`src/rtl/poly_sample_mixer_pkg.sv`:
```
// Shared definitions for the poly sample mixer: FSM state encoding, default sample width
// and a constant-evaluable ceil(log2) helper used to size the accumulator and index counter.
package poly_sample_mixer_pkg;

  localparam int unsigned DefaultSampleW = 16;

  typedef enum logic [2:0] {
    StIdle,
    StRequest,
    StCollect,
    StSum,
    StDone
  } mix_state_e;

  // ceil(log2(value)); returns 0 for value <= 1
  function automatic int unsigned mixer_clog2(input int unsigned value);
    int unsigned res;
    int unsigned v;
    res = 0;
    v   = (value > 0) ? value - 1 : 0;
    while (v > 0) begin
      res = res + 1;
      v   = v >> 1;
    end
    return res;
  endfunction

endpackage

```
`src/rtl/poly_sample_mixer_saturator.sv`:
```
// Combinational clamp of a wide signed accumulator into a signed SAMPLE_W result,
// flagging when either limit was applied. Reusable wherever a wide sum must be narrowed.
module poly_sample_mixer_saturator #(
  parameter int unsigned ACC_W    = 18,
  parameter int unsigned SAMPLE_W = 16
) (
  input  logic signed [ACC_W-1:0]    i_acc,
  output logic        [SAMPLE_W-1:0] o_sample,
  output logic                       o_clip
);

  localparam logic signed [ACC_W-1:0] MaxVal =
    {{(ACC_W-SAMPLE_W+1){1'b0}}, {(SAMPLE_W-1){1'b1}}};
  localparam logic signed [ACC_W-1:0] MinVal =
    {{(ACC_W-SAMPLE_W+1){1'b1}}, {(SAMPLE_W-1){1'b0}}};

  // Clamp to the representable signed range of the output width
  always_comb begin
    o_sample = i_acc[SAMPLE_W-1:0];
    o_clip   = 1'b0;
    if (i_acc > MaxVal) begin
      o_sample = MaxVal[SAMPLE_W-1:0];
      o_clip   = 1'b1;
    end else if (i_acc < MinVal) begin
      o_sample = MinVal[SAMPLE_W-1:0];
      o_clip   = 1'b1;
    end
  end

endmodule

```
`src/rtl/poly_sample_mixer.sv`:
```
// N-voice saturating sample mixer feeding the codec. One request per codec frame, per-voice
// ready collection with a timeout, serial accumulation, then saturation into a pending register
// that is presented on the following frame edge.
// Optional feature macro: MIXER_GAIN_EN (adds gain_shift, arithmetic right shift before clamp).
module poly_sample_mixer
  import poly_sample_mixer_pkg::*;
#(
  parameter int unsigned VOICES   = 3,
  parameter int unsigned SAMPLE_W = DefaultSampleW,
  parameter int unsigned TIMEOUT  = 255
) (
  input  logic                         clk,
  input  logic                         reset,
  input  logic                         new_frame,
  input  logic [VOICES-1:0]            voice_en,
  input  logic [VOICES*SAMPLE_W-1:0]   voice_sample,
  input  logic [VOICES-1:0]            voice_ready,
`ifdef MIXER_GAIN_EN
  input  logic [3:0]                   gain_shift,
`endif
  output logic                         generate_next_sample,
  output logic                         new_sample_generated,
  output logic                         clip,
  output logic                         timeout,
  output logic [SAMPLE_W-1:0]          sample_out
);

  localparam int unsigned LogV = mixer_clog2(VOICES);
  localparam int unsigned IdxW = (LogV > 0) ? LogV : 1;
  localparam int unsigned AccW = SAMPLE_W + LogV;

  mix_state_e                r_state, w_state_next;
  logic                      r_frame_q;
  logic                      w_frame_pulse;
  logic [VOICES-1:0]         r_got;
  logic [SAMPLE_W-1:0]       r_buf [VOICES];
  logic [7:0]                r_cnt;
  logic [IdxW-1:0]           r_idx;
  logic signed [AccW-1:0]    r_acc;
  logic signed [AccW-1:0]    w_shifted;
  logic signed [SAMPLE_W-1:0] w_sel;
  logic signed [AccW-1:0]    w_sel_ext;
  logic [SAMPLE_W-1:0]       r_pending;
  logic [SAMPLE_W-1:0]       r_sample_out;
  logic                      r_timeout;
  logic [SAMPLE_W-1:0]       w_sat_sample;
  logic                      w_sat_clip;
  logic                      w_all_got;
  logic                      w_timeout_hit;
  logic                      w_last_idx;

  assign w_frame_pulse = new_frame & ~r_frame_q;
  assign w_all_got     = &r_got;
  assign w_timeout_hit = (r_cnt == 8'(TIMEOUT - 1));
  assign w_last_idx    = (r_idx == IdxW'(VOICES - 1));
  assign w_sel         = r_buf[r_idx];
  assign w_sel_ext     = AccW'(w_sel);

`ifdef MIXER_GAIN_EN
  logic [3:0] r_gain;

  // Gain is captured with the request so a mid-frame change waits for the next frame
  always_ff @(posedge clk or posedge reset) begin
    if (reset) begin
      r_gain <= 4'd0;
    end else if (r_state == StRequest) begin
      r_gain <= gain_shift;
    end
  end

  assign w_shifted = r_acc >>> r_gain;
`else
  assign w_shifted = r_acc;
`endif

  // State register
  always_ff @(posedge clk or posedge reset) begin
    if (reset) begin
      r_state <= StIdle;
    end else begin
      r_state <= w_state_next;
    end
  end

  // Next-state logic; frame edges outside IDLE never start a new request
  always_comb begin
    w_state_next = r_state;
    unique case (r_state)
      StIdle:    if (w_frame_pulse) w_state_next = StRequest;
      StRequest: w_state_next = StCollect;
      StCollect: if (w_all_got || w_timeout_hit) w_state_next = StSum;
      StSum:     if (w_last_idx) w_state_next = StDone;
      StDone:    w_state_next = StIdle;
      default:   w_state_next = StIdle;
    endcase
  end

  // Moore pulse outputs
  always_comb begin
    generate_next_sample = (r_state == StRequest);
    new_sample_generated = (r_state == StDone);
    clip                 = (r_state == StDone) & w_sat_clip;
  end

  // Disabled voices start as already collected so they are never waited for
  always_ff @(posedge clk or posedge reset) begin
    if (reset) begin
      r_got <= '0;
    end else if (r_state == StRequest) begin
      r_got <= ~voice_en;
    end else if (r_state == StCollect) begin
      r_got <= r_got | voice_ready;
    end
  end

  for (genvar gi = 0; gi < VOICES; gi++) begin : g_voice
    // Per-voice buffer: cleared on request so missing voices contribute 0; first ready wins
    always_ff @(posedge clk or posedge reset) begin
      if (reset) begin
        r_buf[gi] <= '0;
      end else if (r_state == StRequest) begin
        r_buf[gi] <= '0;
      end else if ((r_state == StCollect) && voice_ready[gi] && !r_got[gi]) begin
        r_buf[gi] <= voice_sample[gi*SAMPLE_W +: SAMPLE_W];
      end
    end
  end

  // Datapath: edge register, collect timer, serial accumulate, pending and codec output
  always_ff @(posedge clk or posedge reset) begin
    if (reset) begin
      r_frame_q    <= 1'b0;
      r_cnt        <= 8'd0;
      r_idx        <= '0;
      r_acc        <= '0;
      r_timeout    <= 1'b0;
      r_pending    <= '0;
      r_sample_out <= '0;
    end else begin
      r_frame_q <= new_frame;
      if (w_frame_pulse) begin
        r_sample_out <= r_pending;
      end
      case (r_state)
        StRequest: begin
          r_cnt <= 8'd0;
          r_idx <= '0;
          r_acc <= '0;
        end
        StCollect: begin
          r_cnt <= r_cnt + 8'd1;
          if (!w_all_got && w_timeout_hit) begin
            r_timeout <= 1'b1;
          end
        end
        StSum: begin
          r_acc <= r_acc + w_sel_ext;
          r_idx <= r_idx + IdxW'(1);
        end
        StDone: r_pending <= w_sat_sample;
        default: ;
      endcase
    end
  end

  poly_sample_mixer_saturator #(
    .ACC_W    (AccW),
    .SAMPLE_W (SAMPLE_W)
  ) u_sat (
    .i_acc    (w_shifted),
    .o_sample (w_sat_sample),
    .o_clip   (w_sat_clip)
  );

  assign timeout    = r_timeout;
  assign sample_out = r_sample_out;

endmodule
```
`config.mk`:
```
export PLATFORM = ihp-sg13g2
export DESIGN_NAME = poly_sample_mixer
export DESIGN_NICKNAME = d
export VERILOG_FILES = /design/src/rtl/poly_sample_mixer_pkg.sv /design/src/rtl/poly_sample_mixer_saturator.sv /design/src/rtl/poly_sample_mixer.sv
export SDC_FILE = /design/constraint.sdc
export NUM_CORES = 1
export LEC_CHECK = 0
export ABC_AREA = 1
export BUFFER_PORTS_ARGS = -buffer_cell sg13g2_buf_2
export CORE_ASPECT_RATIO = 0.6
export CORE_MARGIN = 25
export CORE_UTILIZATION = 40
export DETAILED_ROUTE_END_ITERATION = 6
export GPL_ROUTABILITY_DRIVEN = 0
export PLACE_DENSITY = 0.64
export SYNTH_ARGS = -nofsm -noshare
export SYNTH_HDL_FRONTEND = slang
export SYNTH_SLANG_ARGS = --single-unit
```
`constraint.sdc`:
```
create_clock -name clk -period 3.9 [get_ports clk]
set_clock_uncertainty 0.1 [all_clocks]
set_input_delay 0.39 -clock clk [delete_from_list [all_inputs] [get_ports clk]]
set_output_delay 0.39 -clock clk [all_outputs]
set_load 0.1 [all_outputs]
```
`ihp-sg13g2_excerpts/config.mk`:
```
# Excerpt of ihp-sg13g2/config.mk
# A value set with ?= is a default, which the design's own settings replace.
export DONT_USE_CELLS += \
sg13g2_lgcp_1 \
sg13g2_sighold \
sg13g2_slgcp_1 \
sg13g2_dfrbp_2
export MIN_ROUTING_LAYER    ?= Metal2
export MAX_ROUTING_LAYER    ?= Metal5
```
`ihp-sg13g2_excerpts/tech.lef`:
```
# Excerpt of ihp-sg13g2/lef/sg13g2_tech.lef
LAYER Metal1
  TYPE ROUTING ;
  DIRECTION HORIZONTAL ;
  PITCH 0.42 ;
  WIDTH 0.16 ;
END Metal1
LAYER Metal2
  TYPE ROUTING ;
  DIRECTION VERTICAL ;
  PITCH 0.48 ;
  WIDTH 0.20 ;
END Metal2
LAYER Metal3
  TYPE ROUTING ;
  DIRECTION HORIZONTAL ;
  PITCH 0.42 ;
  WIDTH 0.20 ;
END Metal3
LAYER Metal4
  TYPE ROUTING ;
  DIRECTION VERTICAL ;
  PITCH 0.48 ;
  WIDTH 0.20 ;
END Metal4
LAYER Metal5
  TYPE ROUTING ;
  DIRECTION HORIZONTAL ;
  PITCH 0.42 ;
  WIDTH 0.20 ;
END Metal5
# Excerpt of ihp-sg13g2/lef/sg13g2_stdcell.lef
SITE CoreSite
  CLASS CORE ;
  SIZE 0.48 BY 3.78 ;
END CoreSite
```
`ihp-sg13g2_excerpts/setRC.tcl`:
```
# Excerpt of ihp-sg13g2/setRC.tcl
# Resistance in kohm and capacitance in pF, per um of wire. Final timing uses extracted values instead.
set_layer_rc -layer Metal2 -resistance 2.53519E-03 -capacitance 1.69121E-04
set_layer_rc -layer Metal3 -resistance 1.54329E-03 -capacitance 1.82832E-04
set_layer_rc -layer Metal4 -resistance 6.31424E-04 -capacitance 1.66454E-04
set_layer_rc -layer Metal5 -resistance 6.84051E-04 -capacitance 8.57431E-05
set_wire_rc -signal -resistance 2.07259E-03 -capacitance 1.73072E-04
set_wire_rc -clock -resistance 2.48603E-03 -capacitance 1.44812E-04
```
`ihp-sg13g2_excerpts/cells.lib`:
```
/* An excerpt, not the whole library; the values are those that the flow read. It holds, for a
   selection of cell families, the type with the most total area after synthesis (run 1). Some cells
   of the worst setup path after synthesis (run 1) are included. Some of that path's arcs have their
   delay table, with only the index points near the path's slews and loads. Everything else is left
   out. */
/* ihp-sg13g2/lib/sg13g2_stdcell_typ_1p20V_25C.lib */
library (sg13g2_stdcell_typ_1p20V_25C) {
  delay_model : table_lookup;
  capacitive_load_unit (1,pf);
  leakage_power_unit : "1pW";
  time_unit : "1ns";
  voltage_unit : "1V";
  nom_temperature : 25;
  nom_voltage : 1.2;
  operating_conditions (sg13g2_stdcell_typ_1p20V_25C) {
    process : 1;
    temperature : 25;
    voltage : 1.2;
  }
  lu_table_template (TIMING_DELAY_7x7ds1) {
    variable_1 : input_net_transition;
    variable_2 : total_output_net_capacitance;
  }
  cell (sg13g2_dfrbpq_1) {
    area : 48.9888;
    cell_leakage_power : 510.516;
    pin (Q) {
      direction : "output";
      function : "IQ";
      timing () {
        related_pin : "CLK";
        timing_sense : non_unate;
        timing_type : rising_edge;
        cell_rise (TIMING_DELAY_7x7ds1) {
          index_1 ("0.0186, 0.0966, 0.174");
          index_2 ("0.0234, 0.039");
          values ( \
            "0.221556, 0.264872", \
            "0.259702, 0.303134", \
            "0.28525, 0.328671" \
          );
        }
      }
    }
    pin (CLK) {
      direction : "input";
      capacitance : 0.00276968;
    }
    pin (D) {
      direction : "input";
      capacitance : 0.00141962;
    }
    pin (RESET_B) {
      direction : "input";
      capacitance : 0.00508666;
    }
    ff (IQ,IQN) {
      clear : "RESET_B'";
      clocked_on : "CLK";
      next_state : "D";
    }
  }
  cell (sg13g2_inv_1) {
    area : 5.4432;
    cell_leakage_power : 63.0032;
    pin (Y) {
      direction : "output";
      function : "!(A)";
    }
    pin (A) {
      direction : "input";
      capacitance : 0.00286745;
    }
  }
  cell (sg13g2_nand2_1) {
    area : 7.2576;
    cell_leakage_power : 81.2456;
    pin (Y) {
      direction : "output";
      function : "!(A*B)";
    }
    pin (A) {
      direction : "input";
      capacitance : 0.00288593;
    }
    pin (B) {
      direction : "input";
      capacitance : 0.00297812;
    }
  }
  cell (sg13g2_nand3b_1) {
    area : 12.7008;
    pin (Y) {
      direction : "output";
      function : "!(!A_N*B*C)";
      timing () {
        related_pin : "B";
        timing_sense : negative_unate;
        timing_type : combinational;
        cell_fall (TIMING_DELAY_7x7ds1) {
          index_1 ("0.0186, 0.0966");
          index_2 ("0.001, 0.0234");
          values ( \
            "0.0562315, 0.19242", \
            "0.0810279, 0.225939" \
          );
        }
      }
    }
    pin (A_N) {
      direction : "input";
      capacitance : 0.00222256;
    }
    pin (B) {
      direction : "input";
      capacitance : 0.00297309;
    }
    pin (C) {
      direction : "input";
      capacitance : 0.00298984;
    }
  }
  cell (sg13g2_nor2_2) {
    area : 10.8864;
    pin (Y) {
      direction : "output";
      function : "!(A+B)";
      timing () {
        related_pin : "B";
        timing_sense : negative_unate;
        timing_type : combinational;
        cell_rise (TIMING_DELAY_7x7ds1) {
          index_1 ("0.0186, 0.0966, 0.174");
          index_2 ("0.0234, 0.039");
          values ( \
            "0.0993172, 0.144975", \
            "0.133242, 0.179925", \
            "0.161613, 0.212425" \
          );
        }
      }
    }
    pin (A) {
      direction : "input";
      capacitance : 0.00580332;
    }
    pin (B) {
      direction : "input";
      capacitance : 0.00560432;
    }
  }
  cell (sg13g2_o21ai_1) {
    area : 9.072;
    cell_leakage_power : 126.64;
    pin (Y) {
      direction : "output";
      function : "!((A1+A2)*B1)";
      timing () {
        related_pin : "A1";
        timing_sense : negative_unate;
        timing_type : combinational;
        cell_rise (TIMING_DELAY_7x7ds1) {
          index_1 ("0.0186, 0.0966, 0.174");
          index_2 ("0.001, 0.0234");
          values ( \
            "0.0668415, 0.223627", \
            "0.0953483, 0.256032", \
            "0.113884, 0.283765" \
          );
        }
      }
    }
    pin (A1) {
      direction : "input";
      capacitance : 0.00337155;
    }
    pin (A2) {
      direction : "input";
      capacitance : 0.0033406;
    }
    pin (B1) {
      direction : "input";
      capacitance : 0.00320963;
    }
  }
}
```
* Cells and area after synthesis (run 1), for the excerpt's cell types
** Cells by type
- dfrbpq_1 :: number 116, area of all instances 5682.7 um2
- o21ai_1 :: number 133, area of all instances 1206.6 um2
- nand2_1 :: number 112, area of all instances 812.9 um2
- inv_1 :: number 124, area of all instances 675.0 um2
- nand3b_1 :: number 7, area of all instances 88.9 um2
- nor2_2 :: number 1, area of all instances 10.9 um2
- types not in the excerpt (22) :: number 219, area of all instances 1925.0 um2
- total :: number 712, area of all instances 10401.8 um2

* Worst setup path after synthesis (run 1), arc by arc
Ideal clock, no wire load.
** Launch
- Path kind :: register -> register
- Clock arrival at the launching flip-flop :: 0.0000 ns
** Arcs
- dfrbpq_1 :: arc CLK -> Q, edges rise -> rise, input transition 0.0000 ns, fanout 3, load 0.0282 pF, cell delay 0.2257 ns, output arrival 0.2257 ns
- inv_8 :: arc A -> Y, edges rise -> fall, input transition 0.1222 ns, fanout 8, load 0.0263 pF, cell delay 0.0466 ns, output arrival 0.2722 ns
- nor2_2 :: arc B -> Y, edges fall -> rise, input transition 0.0326 ns, fanout 9, load 0.0376 pF, cell delay 0.1471 ns, output arrival 0.4194 ns
- nand2_2 :: arc A -> Y, edges rise -> fall, input transition 0.1709 ns, fanout 1, load 0.0055 pF, cell delay 0.0741 ns, output arrival 0.4935 ns
- nand2_2 :: arc B -> Y, edges fall -> rise, input transition 0.0543 ns, fanout 2, load 0.0087 pF, cell delay 0.0481 ns, output arrival 0.5416 ns
- nand2_2 :: arc A -> Y, edges rise -> fall, input transition 0.0375 ns, fanout 4, load 0.0114 pF, cell delay 0.0569 ns, output arrival 0.5985 ns
- o21ai_1 :: arc A1 -> Y, edges fall -> rise, input transition 0.0495 ns, fanout 2, load 0.0086 pF, cell delay 0.1319 ns, output arrival 0.7304 ns
- nand2_2 :: arc A -> Y, edges rise -> fall, input transition 0.1221 ns, fanout 2, load 0.0083 pF, cell delay 0.0732 ns, output arrival 0.8037 ns
- nand2_2 :: arc A -> Y, edges fall -> rise, input transition 0.0546 ns, fanout 2, load 0.0059 pF, cell delay 0.0373 ns, output arrival 0.8410 ns
- nand3_1 :: arc A -> Y, edges rise -> fall, input transition 0.0292 ns, fanout 2, load 0.0084 pF, cell delay 0.0927 ns, output arrival 0.9337 ns
- nand2_2 :: arc A -> Y, edges fall -> rise, input transition 0.0938 ns, fanout 2, load 0.0060 pF, cell delay 0.0481 ns, output arrival 0.9818 ns
- nand3b_1 :: arc B -> Y, edges rise -> fall, input transition 0.0373 ns, fanout 2, load 0.0083 pF, cell delay 0.1075 ns, output arrival 1.0893 ns
- nand2_2 :: arc A -> Y, edges fall -> rise, input transition 0.0967 ns, fanout 2, load 0.0059 pF, cell delay 0.0487 ns, output arrival 1.1380 ns
- nand3_1 :: arc A -> Y, edges rise -> fall, input transition 0.0377 ns, fanout 2, load 0.0084 pF, cell delay 0.0959 ns, output arrival 1.2339 ns
- nand2_2 :: arc A -> Y, edges fall -> rise, input transition 0.0951 ns, fanout 2, load 0.0059 pF, cell delay 0.0482 ns, output arrival 1.2821 ns
- nand3_1 :: arc A -> Y, edges rise -> fall, input transition 0.0374 ns, fanout 2, load 0.0084 pF, cell delay 0.0958 ns, output arrival 1.3779 ns
- nand2_2 :: arc A -> Y, edges fall -> rise, input transition 0.0951 ns, fanout 2, load 0.0059 pF, cell delay 0.0482 ns, output arrival 1.4262 ns
- nand3_1 :: arc A -> Y, edges rise -> fall, input transition 0.0374 ns, fanout 2, load 0.0084 pF, cell delay 0.0958 ns, output arrival 1.5220 ns
- nand2_2 :: arc A -> Y, edges fall -> rise, input transition 0.0947 ns, fanout 2, load 0.0058 pF, cell delay 0.0480 ns, output arrival 1.5700 ns
- nand3_1 :: arc A -> Y, edges rise -> fall, input transition 0.0372 ns, fanout 2, load 0.0057 pF, cell delay 0.0791 ns, output arrival 1.6491 ns
- nand2_1 :: arc A -> Y, edges fall -> rise, input transition 0.0739 ns, fanout 1, load 0.0029 pF, cell delay 0.0444 ns, output arrival 1.6935 ns
- nand2_1 :: arc A -> Y, edges rise -> fall, input transition 0.0338 ns, fanout 1, load 0.0028 pF, cell delay 0.0426 ns, output arrival 1.7361 ns
- nand3_1 :: arc A -> Y, edges fall -> rise, input transition 0.0400 ns, fanout 1, load 0.0029 pF, cell delay 0.0381 ns, output arrival 1.7742 ns
- nand2_1 :: arc A -> Y, edges rise -> fall, input transition 0.0392 ns, fanout 1, load 0.0014 pF, cell delay 0.0380 ns, output arrival 1.8122 ns
** At the end point
- Data arrival time :: 1.8122 ns
- Required time :: 3.6804 ns
- Path slack :: 1.8681 ns

==> impl_table.tex, run 1 <==
\begin{tabular}{lr}
\hline
Metric & Value \\
\hline
\multicolumn{2}{l}{\textbf{Status}} \\
Result of the run & finished, violations left \\
Violations in the final reports & fanout limit \\
\multicolumn{2}{l}{\textbf{Layout}} \\
Most frequent standard cell in the layout excluding fill and tap cells & inv\_1 \\
Antenna diode count & 0 \\
Synth-to-Final Area Change & 23.8\% \\
Commonest cells after routing, fill and taps aside & inv\_1 (136), o21ai\_1 (133), dfrbpq\_1 (116) \\
Net total in the final layout & 926 \\
Fin util & 51.3\% \\
Share of post-route cells with drive strength above 1 & 16.3\% \\
Final std cell area, no fill & 12,900 um2 \\
\multicolumn{2}{l}{\textbf{Placed design}} \\
Placed Area & 11,300 um2 \\
HPWL reported at the end of detailed placement & 17.3 mm \\
Buffers added on ports & 76 \\
\multicolumn{2}{l}{\textbf{STA}} \\
Measured slew at the worst slew-check pin & 0.364 ns \\
Final critical path time including I/O delays and setup & 2.57 ns \\
Pins over their fanout limit & 1 \\
Tcrit/Tclk final & 65.9\% \\
Total count of hold-check failures in the final report & 0 \\
RSZ-0062 raised after global routing & no \\
Max-slew violation count & 0 \\
Slew headroom & 85.5\% \\
Sum of negative setup slack & 0 ns \\
Finish-stage setup viols & 0 \\
Achievable frequency & 389 MHz \\
\multicolumn{2}{l}{\textbf{CTS}} \\
CTS tree & built \\
Maximum root-to-sink buffer count & 3 \\
CTS root buf & buf\_8 \\
Clock slew seen by the registers of the worst setup and hold paths & 0.02 ns \\
Insertion delay to the later sink of the worst-skew pair & 0.36 ns \\
Number of buffers created by CTS & 49 \\
Clock net sink count & 116 \\
H-Tree Depth & 5 \\
\multicolumn{2}{l}{\textbf{Die}} \\
Die Span Y & 175 um \\
Core Box Area & 25,100 um2 \\
Die width & 258 um \\
I/O pins & 77 \\
Initial Util & 41.5\% \\
N\_taps & 0 \\
Die ar. & 45,200 um2 \\
Number of core rows & 32 \\
\multicolumn{2}{l}{\textbf{Setup path}} \\
Crit start category & flop \\
Crit-path slowest cell & dfrbpq\_1 \\
Buffers and inverters on the worst path & 2 \\
Critical path type & flop to flop \\
CP delay by family, top & simple AND/OR/NAND/NOR gates \\
Origin of the critical flop-to-flop path & r\_idx[0] \\
Largest incremental delay on the critical path & 0.20 ns \\
CP Data Required Time & 4.04 ns \\
Source of the critical timing path & r\_idx[0] \\
Worst Path Max Fanout & 8 \\
Endpoint kind of the worst setup timing path & flop \\
Most used cell along the critical path & nand2\_1 \\
CP Data Arrival Time & 2.71 ns \\
\multicolumn{2}{l}{\textbf{Min path}} \\
Class of the worst hold path & primary input to flop \\
Min-Delay Startpoint & voice\_en[1] \\
\multicolumn{2}{l}{\textbf{Global routing}} \\
Wire length of the first global-routing pass & 34.2 mm \\
Number of antenna violations at the first check in global routing & 0 \\
Largest net degree at the start of global routing & 17 \\
Total congestion overflow after global routing & 0 \\
Via count of the first global-routing pass & 5,334 \\
Total GRT Usage & 6.63\% \\
\multicolumn{2}{l}{\textbf{Yosys}} \\
Fraction of the yosys area taken by sequential cells & 54.6\% \\
Post-synthesis net count & 769 \\
Gate count after technology mapping & 712 \\
Cell area after technology mapping & 10,400 um2 \\
Average footprint of a synthesized cell & 14.6 um2 \\
Count of unique library cells instantiated by Yosys & 28 \\
Synthesized flop and latch total & 116 \\
Synthesis Warnings & 1 \\
\multicolumn{2}{l}{\textbf{Drt}} \\
Detailed Routing Iterations Pass 1 & 4 \\
Number of vias after detailed routing & 4,947 \\
Violation count after the first detailed-route iteration & 226 \\
Number of design rule violations left after detail routing & 0 \\
Average wire length per cell after detail routing & 25.0 um \\
Antenna Violating Nets Remaining & 0 \\
Detailed Route WL & 22.0 mm \\
Ratio of routed vias to standard cells & 5.63 \\
\multicolumn{2}{l}{\textbf{Power}} \\
Leakage power total & 839 nW \\
Cell area power density & 436 nW/um2 \\
Maximum vdd drop & 19.2 mV \\
\multicolumn{2}{l}{\textbf{Flow run}} \\
Total of max-cap violations & 0 \\
\hline
\end{tabular}
power breakdown:
group / internal, mW / switching, mW
clock network: 1.22 / 0.479
logic: 0.458 / 1.03
registers: 2.27 / 0.152
total: 3.95 / 1.66
layer usage:
layer | vias up | global-route usage [%] | routed length [um]
Metal2 | 2173 | 14.1 | 10200
Metal1 | 2691 | - | -
Metal4 | 4 | 0 | 534
Metal5 | - | 0 | 11
Metal3 | 79 | 12.5 | 11300
metrics by stage:
step	setup slack, ns	instances	total power, mW	hold slack, ns
floorplan	1.21	712	3.50	0.168
global placement	1.50	817	3.89	0.174
detailed placement	1.39	817	3.90	0.177
CTS	1.36	878	5.62	0.00791
global route	1.11	879	5.90	0.0412
finish	1.33	879	5.61	0.0682
flip-flops by register name, indices dropped and copies added (netlist names), 2 cells and up:
register,count
r_buf,48
r_acc,18
r_pending,16
sample_out,16
r_cnt,8
r_got,3
r_state,3
r_idx,2
path summary, 6_finish.rpt:
path,to,slack [ns],cells after the start
worst max register to register,r_acc[17],1.33,26
max in group asynchronous,r_buf[4],2.51,6
min in group asynchronous,sample_out[11],0.23,2
worst min register to register,timeout,0.18,1
worst min-delay path,r_got[1],0.07,2
worst max-delay path,r_acc[17],1.33,26
cells by family after synthesis:
family / synth area share (%)
AND/OR/NAND/NOR: 19.8
AO/OA/AOI/OAI: 16.5
buffers and inverters: 8.34
flip-flops: 54.6
XOR/XNOR: 0.558
multiplexers: 0.174
cell type report:
type                       instances  area, um2
inverter                         127        711
clock inverter                    12       65.3
fill                            1465      12200
multi-input combinational        449       3850
timing repair buffer             126       1060
sequential                       116       5680
clock buffer                      49       1500
cells in the mapped netlist:
library cell	n	area, um2
nand3b_1	7	88.9
nor2b_1	8	72.6
and2_1	2	18.1
mux2_1	1	18.1
inv_1	124	675
nor3_1	4	36.3
inv_8	1	18.1
nand3_1	24	218
buf_2	2	18.1
nor2_2	1	10.9
buf_4	1	14.5
nand2_1	112	813
nor2_1	66	479
or2_1	2	18.1
xnor2_1	2	29.0
a21o_1	1	12.7
a21oi_1	50	454
a22oi_1	3	32.5
buf_1	17	123
o21ai_1	133	1210
nand2_2	14	152
inv_2	1	7.26
inv_4	1	10.9
dfrbpq_1	116	5680
nand2b_1	14	127
nand4_1	2	21.8
xor2_1	2	29.0
a221oi_1	1	14.5
what timing repair did:
| item | 4_1_cts | 5_1_grt |
|---|---|---|
| setup buffers | 0 | 0 |
| hold buffers | 0 | 1 |
| endpoints found under the setup margin | 0 | 0 |
| resized for setup | 0 | 0 |
| endpoints found under the hold margin | 0 | 1 |
Note: power is estimated with default switching activity, not from simulation.
==> run 2: changes to the inputs <==
Settings changed: ABC_AREA 1 to 0, PLACE_DENSITY 0.64 to 0.65.
Clock period 3.9 ns to 2.17 ns, I/O delays scaled along.
==> impl_table.tex, run 2 <==
\begin{tabular}{lr}
\hline
Metric & Value \\
\hline
\multicolumn{2}{l}{\textbf{Die}} \\
Initial Util & 41.1\% (-0.39 points) \\
Die ar. & 49,000 um2 (+8.4\%) \\
Core Box Area & 28,100 um2 (+12\%) \\
Die Span Y & 182 um (+3.9\%) \\
N\_taps & 0 (unchanged) \\
Number of core rows & 34 (+6.3\%) \\
I/O pins & 77 (unchanged) \\
Die width & 269 um (+4.4\%) \\
\multicolumn{2}{l}{\textbf{Setup path}} \\
Largest incremental delay on the critical path & 0.22 ns (+0.02 ns) \\
Origin of the critical flop-to-flop path & r\_idx[1] \\
End of the worst register-to-register path & r\_acc[10] \\
Cell depth of the worst flop-to-flop path & 13 (-50\%) \\
Crit-path slowest cell & dfrbpq\_2 \\
Worst Path Max Fanout & 5 (-3) \\
Critical path type & flop to flop \\
Setup slack, reg-to-reg & 0.07 ns (-1.26 ns) \\
CP Data Arrival Time & 2.24 ns (-0.47 ns) \\
CP Data Required Time & 2.31 ns (-1.73 ns) \\
Crit start category & flop \\
Cell-by-cell listing of the critical path & buf\_1, mux2\_1, mux2\_1, xnor2\_1, nor4\_2, nand2b\_1, buf\_1, o21ai\_1, a21o\_1, o21ai\_1, xor2\_1, o21ai\_1, mux2\_1 \\
Endpoint kind of the worst setup timing path & flop \\
\multicolumn{2}{l}{\textbf{Global routing}} \\
Via count of the first global-routing pass & 6,047 (+13\%) \\
Wire length of the first global-routing pass & 39.3 mm (+15\%) \\
Largest net degree at the start of global routing & 17 (unchanged) \\
Total GRT Usage & 6.79\% (+0.16 points) \\
Number of antenna violations at the first check in global routing & 0 (unchanged) \\
Total congestion overflow after global routing & 0 (unchanged) \\
\multicolumn{2}{l}{\textbf{CTS}} \\
Clock slew seen by the registers of the worst setup and hold paths & 0.02 ns (about the same) \\
CTS root buf & buf\_8 \\
H-Tree Depth & 5 (unchanged) \\
Insertion delay to the later sink of the worst-skew pair & 0.36 ns (about the same) \\
Number of buffers created by CTS & 49 (unchanged) \\
Clock net sink count & 116 (unchanged) \\
Maximum root-to-sink buffer count & 3 (unchanged) \\
CTS tree & built \\
\multicolumn{2}{l}{\textbf{Layout}} \\
Register ranked first by flip-flop count & r\_buf \\
Net total in the final layout & 1,010 (+9.1\%) \\
Commonest cells after routing, fill and taps aside & dfrbpq\_1 (114), nand2\_1 (105), buf\_1 (100) \\
Largest registers ranked by flip-flop count & r\_buf (48), r\_acc (18) \\
Share of post-route cells with drive strength above 1 & 16.3\% (+0.035 points) \\
Final std cell area, no fill & 15,100 um2 (+17\%) \\
Antenna diode count & 0 (unchanged) \\
Synth-to-Final Area Change & 30.8\% \\
Most frequent standard cell in the layout excluding fill and tap cells & dfrbpq\_1 \\
Post-route insts no fill & 963 (+9.6\%) \\
Fillers & 1,553 (+6.0\%) \\
Number of flip-flops in the largest register & 48 (unchanged) \\
Fin util & 53.7\% (+2.4 points) \\
\multicolumn{2}{l}{\textbf{Drt}} \\
Top Metal Used & Metal4 \\
Detailed Routing Iterations Pass 1 & 4 (unchanged) \\
Detailed Route WL & 25.1 mm (+14\%) \\
Antenna Violating Nets Remaining & 0 (unchanged) \\
Total length of routed Metal4 wires & 750 um (+40\%) \\
Violation count after the first detailed-route iteration & 248 (+9.7\%) \\
Ratio of routed vias to standard cells & 5.97 (+6.1\%) \\
Number of vias after detailed routing & 5,748 (+16\%) \\
Routed wl Metal3 & 11.9 mm (+5.6\%) \\
WL Metal2 & 12.4 mm (+22\%) \\
Number of design rule violations left after detail routing & 0 (unchanged) \\
Average wire length per cell after detail routing & 26.0 um (+4.1\%) \\
\multicolumn{2}{l}{\textbf{STA}} \\
Finish-stage setup viols & 0 (unchanged) \\
Achievable frequency & 476 MHz (+22\%) \\
Tcrit/Tclk final & 96.8\% (+31 points) \\
Max-slew violation count & 0 (unchanged) \\
Pins over their fanout limit & 1 (unchanged) \\
Measured slew at the worst slew-check pin & 0.431 ns (+0.0670 ns) \\
Worst hold slack & 0.0317 ns (-0.0366 ns) \\
Slew headroom & 82.8\% (-2.7 points) \\
RSZ-0062 raised after global routing & yes \\
Total count of hold-check failures in the final report & 0 (unchanged) \\
Final critical path time including I/O delays and setup & 2.10 ns (-0.471 ns) \\
\multicolumn{2}{l}{\textbf{Yosys}} \\
Synthesis Warnings & 1 (unchanged) \\
Count of unique library cells instantiated by Yosys & 35 (+25\%) \\
Post-synthesis net count & 772 (+0.39\%) \\
Gate count after technology mapping & 715 (+0.42\%) \\
Synthesized flop and latch total & 116 (unchanged) \\
Cells taking the most area after synthesis & dfrbpq\_1 (49\%), nand2\_1 (6.6\%), mux2\_1 (6.6\%) \\
Portion of synthesized cell area occupied by the leading cell type & 49.2\% (-5.5 points) \\
Predominant post-synthesis flop cell & dfrbpq\_1 \\
Biggest area consumer among synthesized cells & dfrbpq\_1 \\
Average footprint of a synthesized cell & 16.2 um2 (+11\%) \\
Fraction of the yosys area taken by sequential cells & 49.2\% (-5.5 points) \\
Most common cell in the netlist & dfrbpq\_1 \\
Cell area after technology mapping & 11,600 um2 (+11\%) \\
Most frequent cells after synthesis & dfrbpq\_1 (116), nand2\_1 (105), o21ai\_1 (74) \\
\multicolumn{2}{l}{\textbf{Placed design}} \\
Total instance count after detailed placement & 832 (+1.8\%) \\
Buffers added on ports & 76 (unchanged) \\
Placed Area & 12,500 um2 (+10\%) \\
HPWL reported at the end of detailed placement & 18.4 mm (+6.6\%) \\
\multicolumn{2}{l}{\textbf{Status}} \\
Result of the run & finished, violations left \\
Violations in the final reports & fanout limit \\
\multicolumn{2}{l}{\textbf{Min path}} \\
Class of the worst hold path & primary input to asynchronous set/reset pin \\
\multicolumn{2}{l}{\textbf{Power}} \\
Maximum vdd drop & 14.9 mV (-23\%) \\
Leakage power total & 923 nW (+10\%) \\
Cell area power density & 723 nW/um2 (+66\%) \\
\multicolumn{2}{l}{\textbf{Flow run}} \\
Total of max-cap violations & 0 (unchanged) \\
\hline
\end{tabular}
[run 2: worst max-delay path: cells and delay by family (launching register included)]
family	cells	cell delay, ns
flip-flops	1	0.22
multiplexers	3	0.43
AO/OA/AOI/OAI	4	0.47
buffers and inverters	2	0.19
XOR/XNOR	2	0.32
AND/OR/NAND/NOR	2	0.27
[run 2: cells by family after synthesis]
kind of cell	synth area share [%]
buffers and inverters	6.81
muxes	6.77
and+or+nand+nor	18.1
DFF	49.2
AOI/OAI and AO/OA	16.8
xor gates and xnor gates	2.39
[run 2: layout make-up]
class	count	area, um2	area share, %
clock inverter	12	65.3	0.432
timing repair buffer	246	2480	16.4
inverter	44	245	1.62
clock buffer	49	1500	9.95
sequential	116	5690	37.6
multi-input combinational	496	5130	34.0
[run 2: repair_timing]
action | CTS | global route
setup endpoints to repair | 0 | 9
gates resized for setup | 0 | 17
setup buffers | 0 | 15
endpoints found under the hold margin | 52 | 0
hold buffers | 55 | 0
[run 2: through the flow]
step | total power [mW] | setup TNS [ns] | worst slack, ns
finish | 10.9 | 0 | 0.0705
global route | 11.5 | -0.118 | -0.0665
CTS | 10.8 | 0 | 0.0368
detailed placement | 7.64 | 0 | 0.0427
global placement | 7.60 | 0 | 0.0732
floorplan | 6.88 | 0 | 0.168
[run 2: report_power, final]
group          switching [mW]  total [mW]  internal (mW)
sequential              0.441        4.58           4.14
combinational            1.96        3.28           1.31
clock                   0.871        3.07           2.20
[run 2: worst max path at each step]
stage	startpoint	endpoint	slack, ns	cells past startpoint
3_5_place_dp	r_idx[1]	r_acc[16]	0.04	13
6_report	r_idx[1]	r_acc[10]	0.07	13
2_1_floorplan	r_idx[1]	r_acc[16]	0.17	13
5_1_grt	r_idx[1]	r_acc[10]	-0.07	13
4_1_cts	r_idx[1]	r_acc[16]	0.04	13
3_3_place_gp	r_idx[1]	r_acc[13]	0.07	13
[run 2: per-layer routing]
layer / global-route usage (%) / vias to the layer above
Metal1: - / 3034
Metal2: 15.5 / 2590
Metal5: 0 / -
Metal3: 12.0 / 124
Metal4: 0 / 0
==> run 3: changes to the inputs <==
Settings changed: SYNTH_HIERARCHICAL from default to 1.
==> impl_table.tex, run 3 <==
\begin{tabular}{lr}
\hline
Metric & Value \\
\hline
\multicolumn{2}{l}{\textbf{Die}} \\
Initial Util & 41.6\% (+0.56 points) \\
Die ar. & 49,900 um2 (+1.9\%) \\
Core Box Area & 28,400 um2 (+1.1\%) \\
N\_taps & 0 (unchanged) \\
Number of core rows & 34 (unchanged) \\
Die width & 272 um (+1.0\%) \\
Die Span Y & 183 um (+0.89\%) \\
I/O pins & 77 (unchanged) \\
\multicolumn{2}{l}{\textbf{Layout}} \\
Largest registers ranked by flip-flop count & r\_buf (48), r\_acc (18) \\
Net total in the final layout & 1,051 (+4.1\%) \\
Fin util & 54.6\% (+0.84 points) \\
Commonest cells after routing, fill and taps aside & buf\_1 (115), dfrbpq\_1 (115), nand2\_1 (107) \\
Register ranked first by flip-flop count & r\_buf \\
Share of post-route cells with drive strength above 1 & 15.8\% (-0.47 points) \\
Antenna diode count & 0 (unchanged) \\
Synth-to-Final Area Change & 31.1\% \\
Number of flip-flops in the largest register & 48 (unchanged) \\
Final std cell area, no fill & 15,500 um2 (+2.7\%) \\
\multicolumn{2}{l}{\textbf{Global routing}} \\
Wire length of the first global-routing pass & 39.8 mm (+1.3\%) \\
Total congestion overflow after global routing & 0 (unchanged) \\
Total GRT Usage & 6.68\% (-0.11 points) \\
Largest net degree at the start of global routing & 17 (unchanged) \\
Via count of the first global-routing pass & 6,329 (+4.7\%) \\
Number of antenna violations at the first check in global routing & 0 (unchanged) \\
\multicolumn{2}{l}{\textbf{Power}} \\
Switching power & 3.94 mW (+20\%) \\
Maximum vdd drop & 8.01 mV (-46\%) \\
Int Pwr & 8.35 mW (+9.2\%) \\
Leakage power total & 924 nW (+0.10\%) \\
Combinational Power Share & 36.2\% (+6.2 points) \\
Power share of the clock group & 25.0\% (-3.1 points) \\
Portion of total power attributed to sequential cells & 38.8\% (-3.1 points) \\
Switching power share of the total & 32.1\% (+2.1 points) \\
Cell area power density & 792 nW/um2 (+9.6\%) \\
\multicolumn{2}{l}{\textbf{Placed design}} \\
Buffers added on ports & 76 (unchanged) \\
HPWL reported at the end of detailed placement & 18.4 mm (-0.45\%) \\
Setup Slack @ Placement & -0.214 ns (-0.256 ns) \\
Placed Area & 12,900 um2 (+3.6\%) \\
\multicolumn{2}{l}{\textbf{CTS}} \\
CTS tree & built \\
Clock slew seen by the registers of the worst setup and hold paths & 0.02 ns (about the same) \\
Insertion delay to the later sink of the worst-skew pair & 0.36 ns (about the same) \\
Number of buffers created by CTS & 49 (unchanged) \\
Maximum root-to-sink buffer count & 3 (unchanged) \\
H-Tree Depth & 5 (unchanged) \\
Clock net sink count & 116 (unchanged) \\
CTS root buf & buf\_8 \\
\multicolumn{2}{l}{\textbf{Drt}} \\
Number of design rule violations left after detail routing & 0 (unchanged) \\
Detailed Routing Iterations Pass 1 & 4 (unchanged) \\
Violation count after the first detailed-route iteration & 265 (+6.9\%) \\
Routed wl Metal3 & 11.3 mm (-5.0\%) \\
Antenna Violating Nets Remaining & 0 (unchanged) \\
Ratio of routed vias to standard cells & 5.93 (-0.63\%) \\
Number of vias after detailed routing & 5,955 (+3.6\%) \\
Detailed Route WL & 24.7 mm (-1.6\%) \\
Top Metal Used & Metal5 \\
WL Metal2 & 12.9 mm (+4.2\%) \\
Average wire length per cell after detail routing & 24.6 um (-5.6\%) \\
Total length of routed Metal4 wires & 422 um (-44\%) \\
\multicolumn{2}{l}{\textbf{Status}} \\
Result of the run & finished, violations left \\
Violations in the final reports & fanout limit, setup timing \\
\multicolumn{2}{l}{\textbf{Setup path}} \\
Worst Path Max Fanout & 7 (+2) \\
Cell depth of the worst flop-to-flop path & 13 (unchanged) \\
Critical path type & flop to flop \\
CP Data Arrival Time & 2.36 ns (+0.12 ns) \\
Crit start category & flop \\
Setup slack, reg-to-reg & -0.05 ns (-0.12 ns) \\
Origin of the critical flop-to-flop path & r\_idx[1] \\
Endpoint kind of the worst setup timing path & flop \\
End of the worst register-to-register path & r\_acc[16] \\
CP Data Required Time & 2.31 ns (about the same) \\
\multicolumn{2}{l}{\textbf{STA}} \\
Achievable frequency & 451 MHz (-5.4\%) \\
Measured slew at the worst slew-check pin & 0.595 ns (+0.164 ns) \\
Final critical path time including I/O delays and setup & 2.22 ns (+0.120 ns) \\
Total count of hold-check failures in the final report & 0 (unchanged) \\
RSZ-0062 raised after global routing & yes \\
Worst path setup slack after routing & -0.0494 ns (-0.120 ns) \\
Pins over their fanout limit & 1 (unchanged) \\
Finish-stage setup viols & 3 (+3) \\
Slew headroom & 76.3\% (-6.5 points) \\
Tcrit/Tclk final & 102\% (+5.5 points) \\
Max-slew violation count & 0 (unchanged) \\
\multicolumn{2}{l}{\textbf{Min path}} \\
Class of the worst hold path & primary input to asynchronous set/reset pin \\
\multicolumn{2}{l}{\textbf{Yosys}} \\
Biggest area consumer among synthesized cells & dfrbpq\_1 \\
Cell area after technology mapping & 11,800 um2 (+2.5\%) \\
Count of unique library cells instantiated by Yosys & 34 (-2.9\%) \\
Synthesis Warnings & 4 (+3) \\
Average footprint of a synthesized cell & 16.1 um2 (-0.17\%) \\
Most common cell in the netlist & dfrbpq\_1 \\
Cells taking the most area after synthesis & dfrbpq\_1 (48\%), mux2\_1 (9.2\%), o21ai\_1 (6.8\%) \\
Synthesized flop and latch total & 116 (unchanged) \\
Gate count after technology mapping & 734 (+2.7\%) \\
Portion of synthesized cell area occupied by the leading cell type & 48.0\% (-1.2 points) \\
Predominant post-synthesis flop cell & dfrbpq\_1 \\
Fraction of the yosys area taken by sequential cells & 48.0\% (-1.2 points) \\
Most frequent cells after synthesis & dfrbpq\_1 (116), nand2\_1 (107), o21ai\_1 (89) \\
Post-synthesis net count & 791 (+2.5\%) \\
\multicolumn{2}{l}{\textbf{Flow run}} \\
Total of max-cap violations & 0 (unchanged) \\
\hline
\end{tabular}
==> run 3: power groups by stage <==
stage	Clock [mW]	Combinational [mW]	Sequential (mW)
floorplan	0	2.94	5.06
global placement	0	4.13	4.79
detailed placement	0	4.21	4.79
CTS	3.09	4.37	4.78
global route	3.22	4.91	4.88
finish	3.07	4.45	4.77
==> run 3: critical path, cell delays in order, from the launching register on <==
cell	delay (ns)
dfrbpq_2	0.25
nor2b_2	0.11
buf_1	0.09
a221oi_1	0.18
a221oi_1	0.10
a221oi_1	0.24
nor3_2	0.09
a22oi_1	0.20
a21oi_2	0.13
buf_2	0.11
or4_1	0.18
nand4_1	0.06
mux2_1	0.16
a21o_1	0.11
==> run 3: area by class of cell <==
class,count,area [um2]
repair buffers,265,2660
fillers,1552,12900
inverters,47,263
clock inverters,12,65.3
clock buffers,49,1500
flip-flops and latches,116,5680
multi-input cells,515,5350
==> run 3: cells by family (layout without fill, tap and decap cells) <==
group	count (synthesis)	count (layout)	share of synthesized area [%]
DFF	116	116	48.0
AOI/OAI and AO/OA	199	199	16.5
buffers and inverters	103	373	7.35
xor gates and xnor gates	15	15	1.84
and+or+nand+nor	241	241	17.2
muxes	60	60	9.19
==> run 3: what timing repair did <==
action	CTS	global route
hold buffers	55	0
endpoints found under the hold margin	52	0
endpoints found under the setup margin	9	11
pin swaps	10	12
cloned	0	0
gates resized for setup	7	11
setup buffers	4	4
==> run 3: through the flow <==
stage                     instances   TNS (ns)  power [mW]  hold WS [ns]
after detailed placement        881     -0.696        9.00         0.178
final                          1004    -0.0942        12.3        0.0402
after global routing           1004      -1.48        13.0        0.0381
after CTS                      1001    -0.0666        12.2        0.0382
after floorplan                 734  -0.000739        8.00         0.149
after global placement          881     -0.348        8.93         0.176
==> run 3: layer usage <==
layer | vias up | global-route usage [%]
Metal5 | - | 0
Metal4 | 2 | 0.0347
Metal3 | 96 | 11.4
Metal2 | 2677 | 15.8
Metal1 | 3180 | -
==> run 3: worst max path at each step <==
stage / startpoint / to / slack, ns / cells past startpoint
finish: r_idx[1] / r_acc[16] / -0.05 / 13
global route: r_idx[1] / r_acc[16] / -0.23 / 13
CTS: r_idx[1] / r_acc[16] / -0.04 / 13
detailed placement: r_idx[1] / r_acc[15] / -0.21 / 13
global placement: r_idx[1] / r_acc[15] / -0.12 / 13
floorplan: r_idx[0] / r_acc[17] / -0.0007 / 12
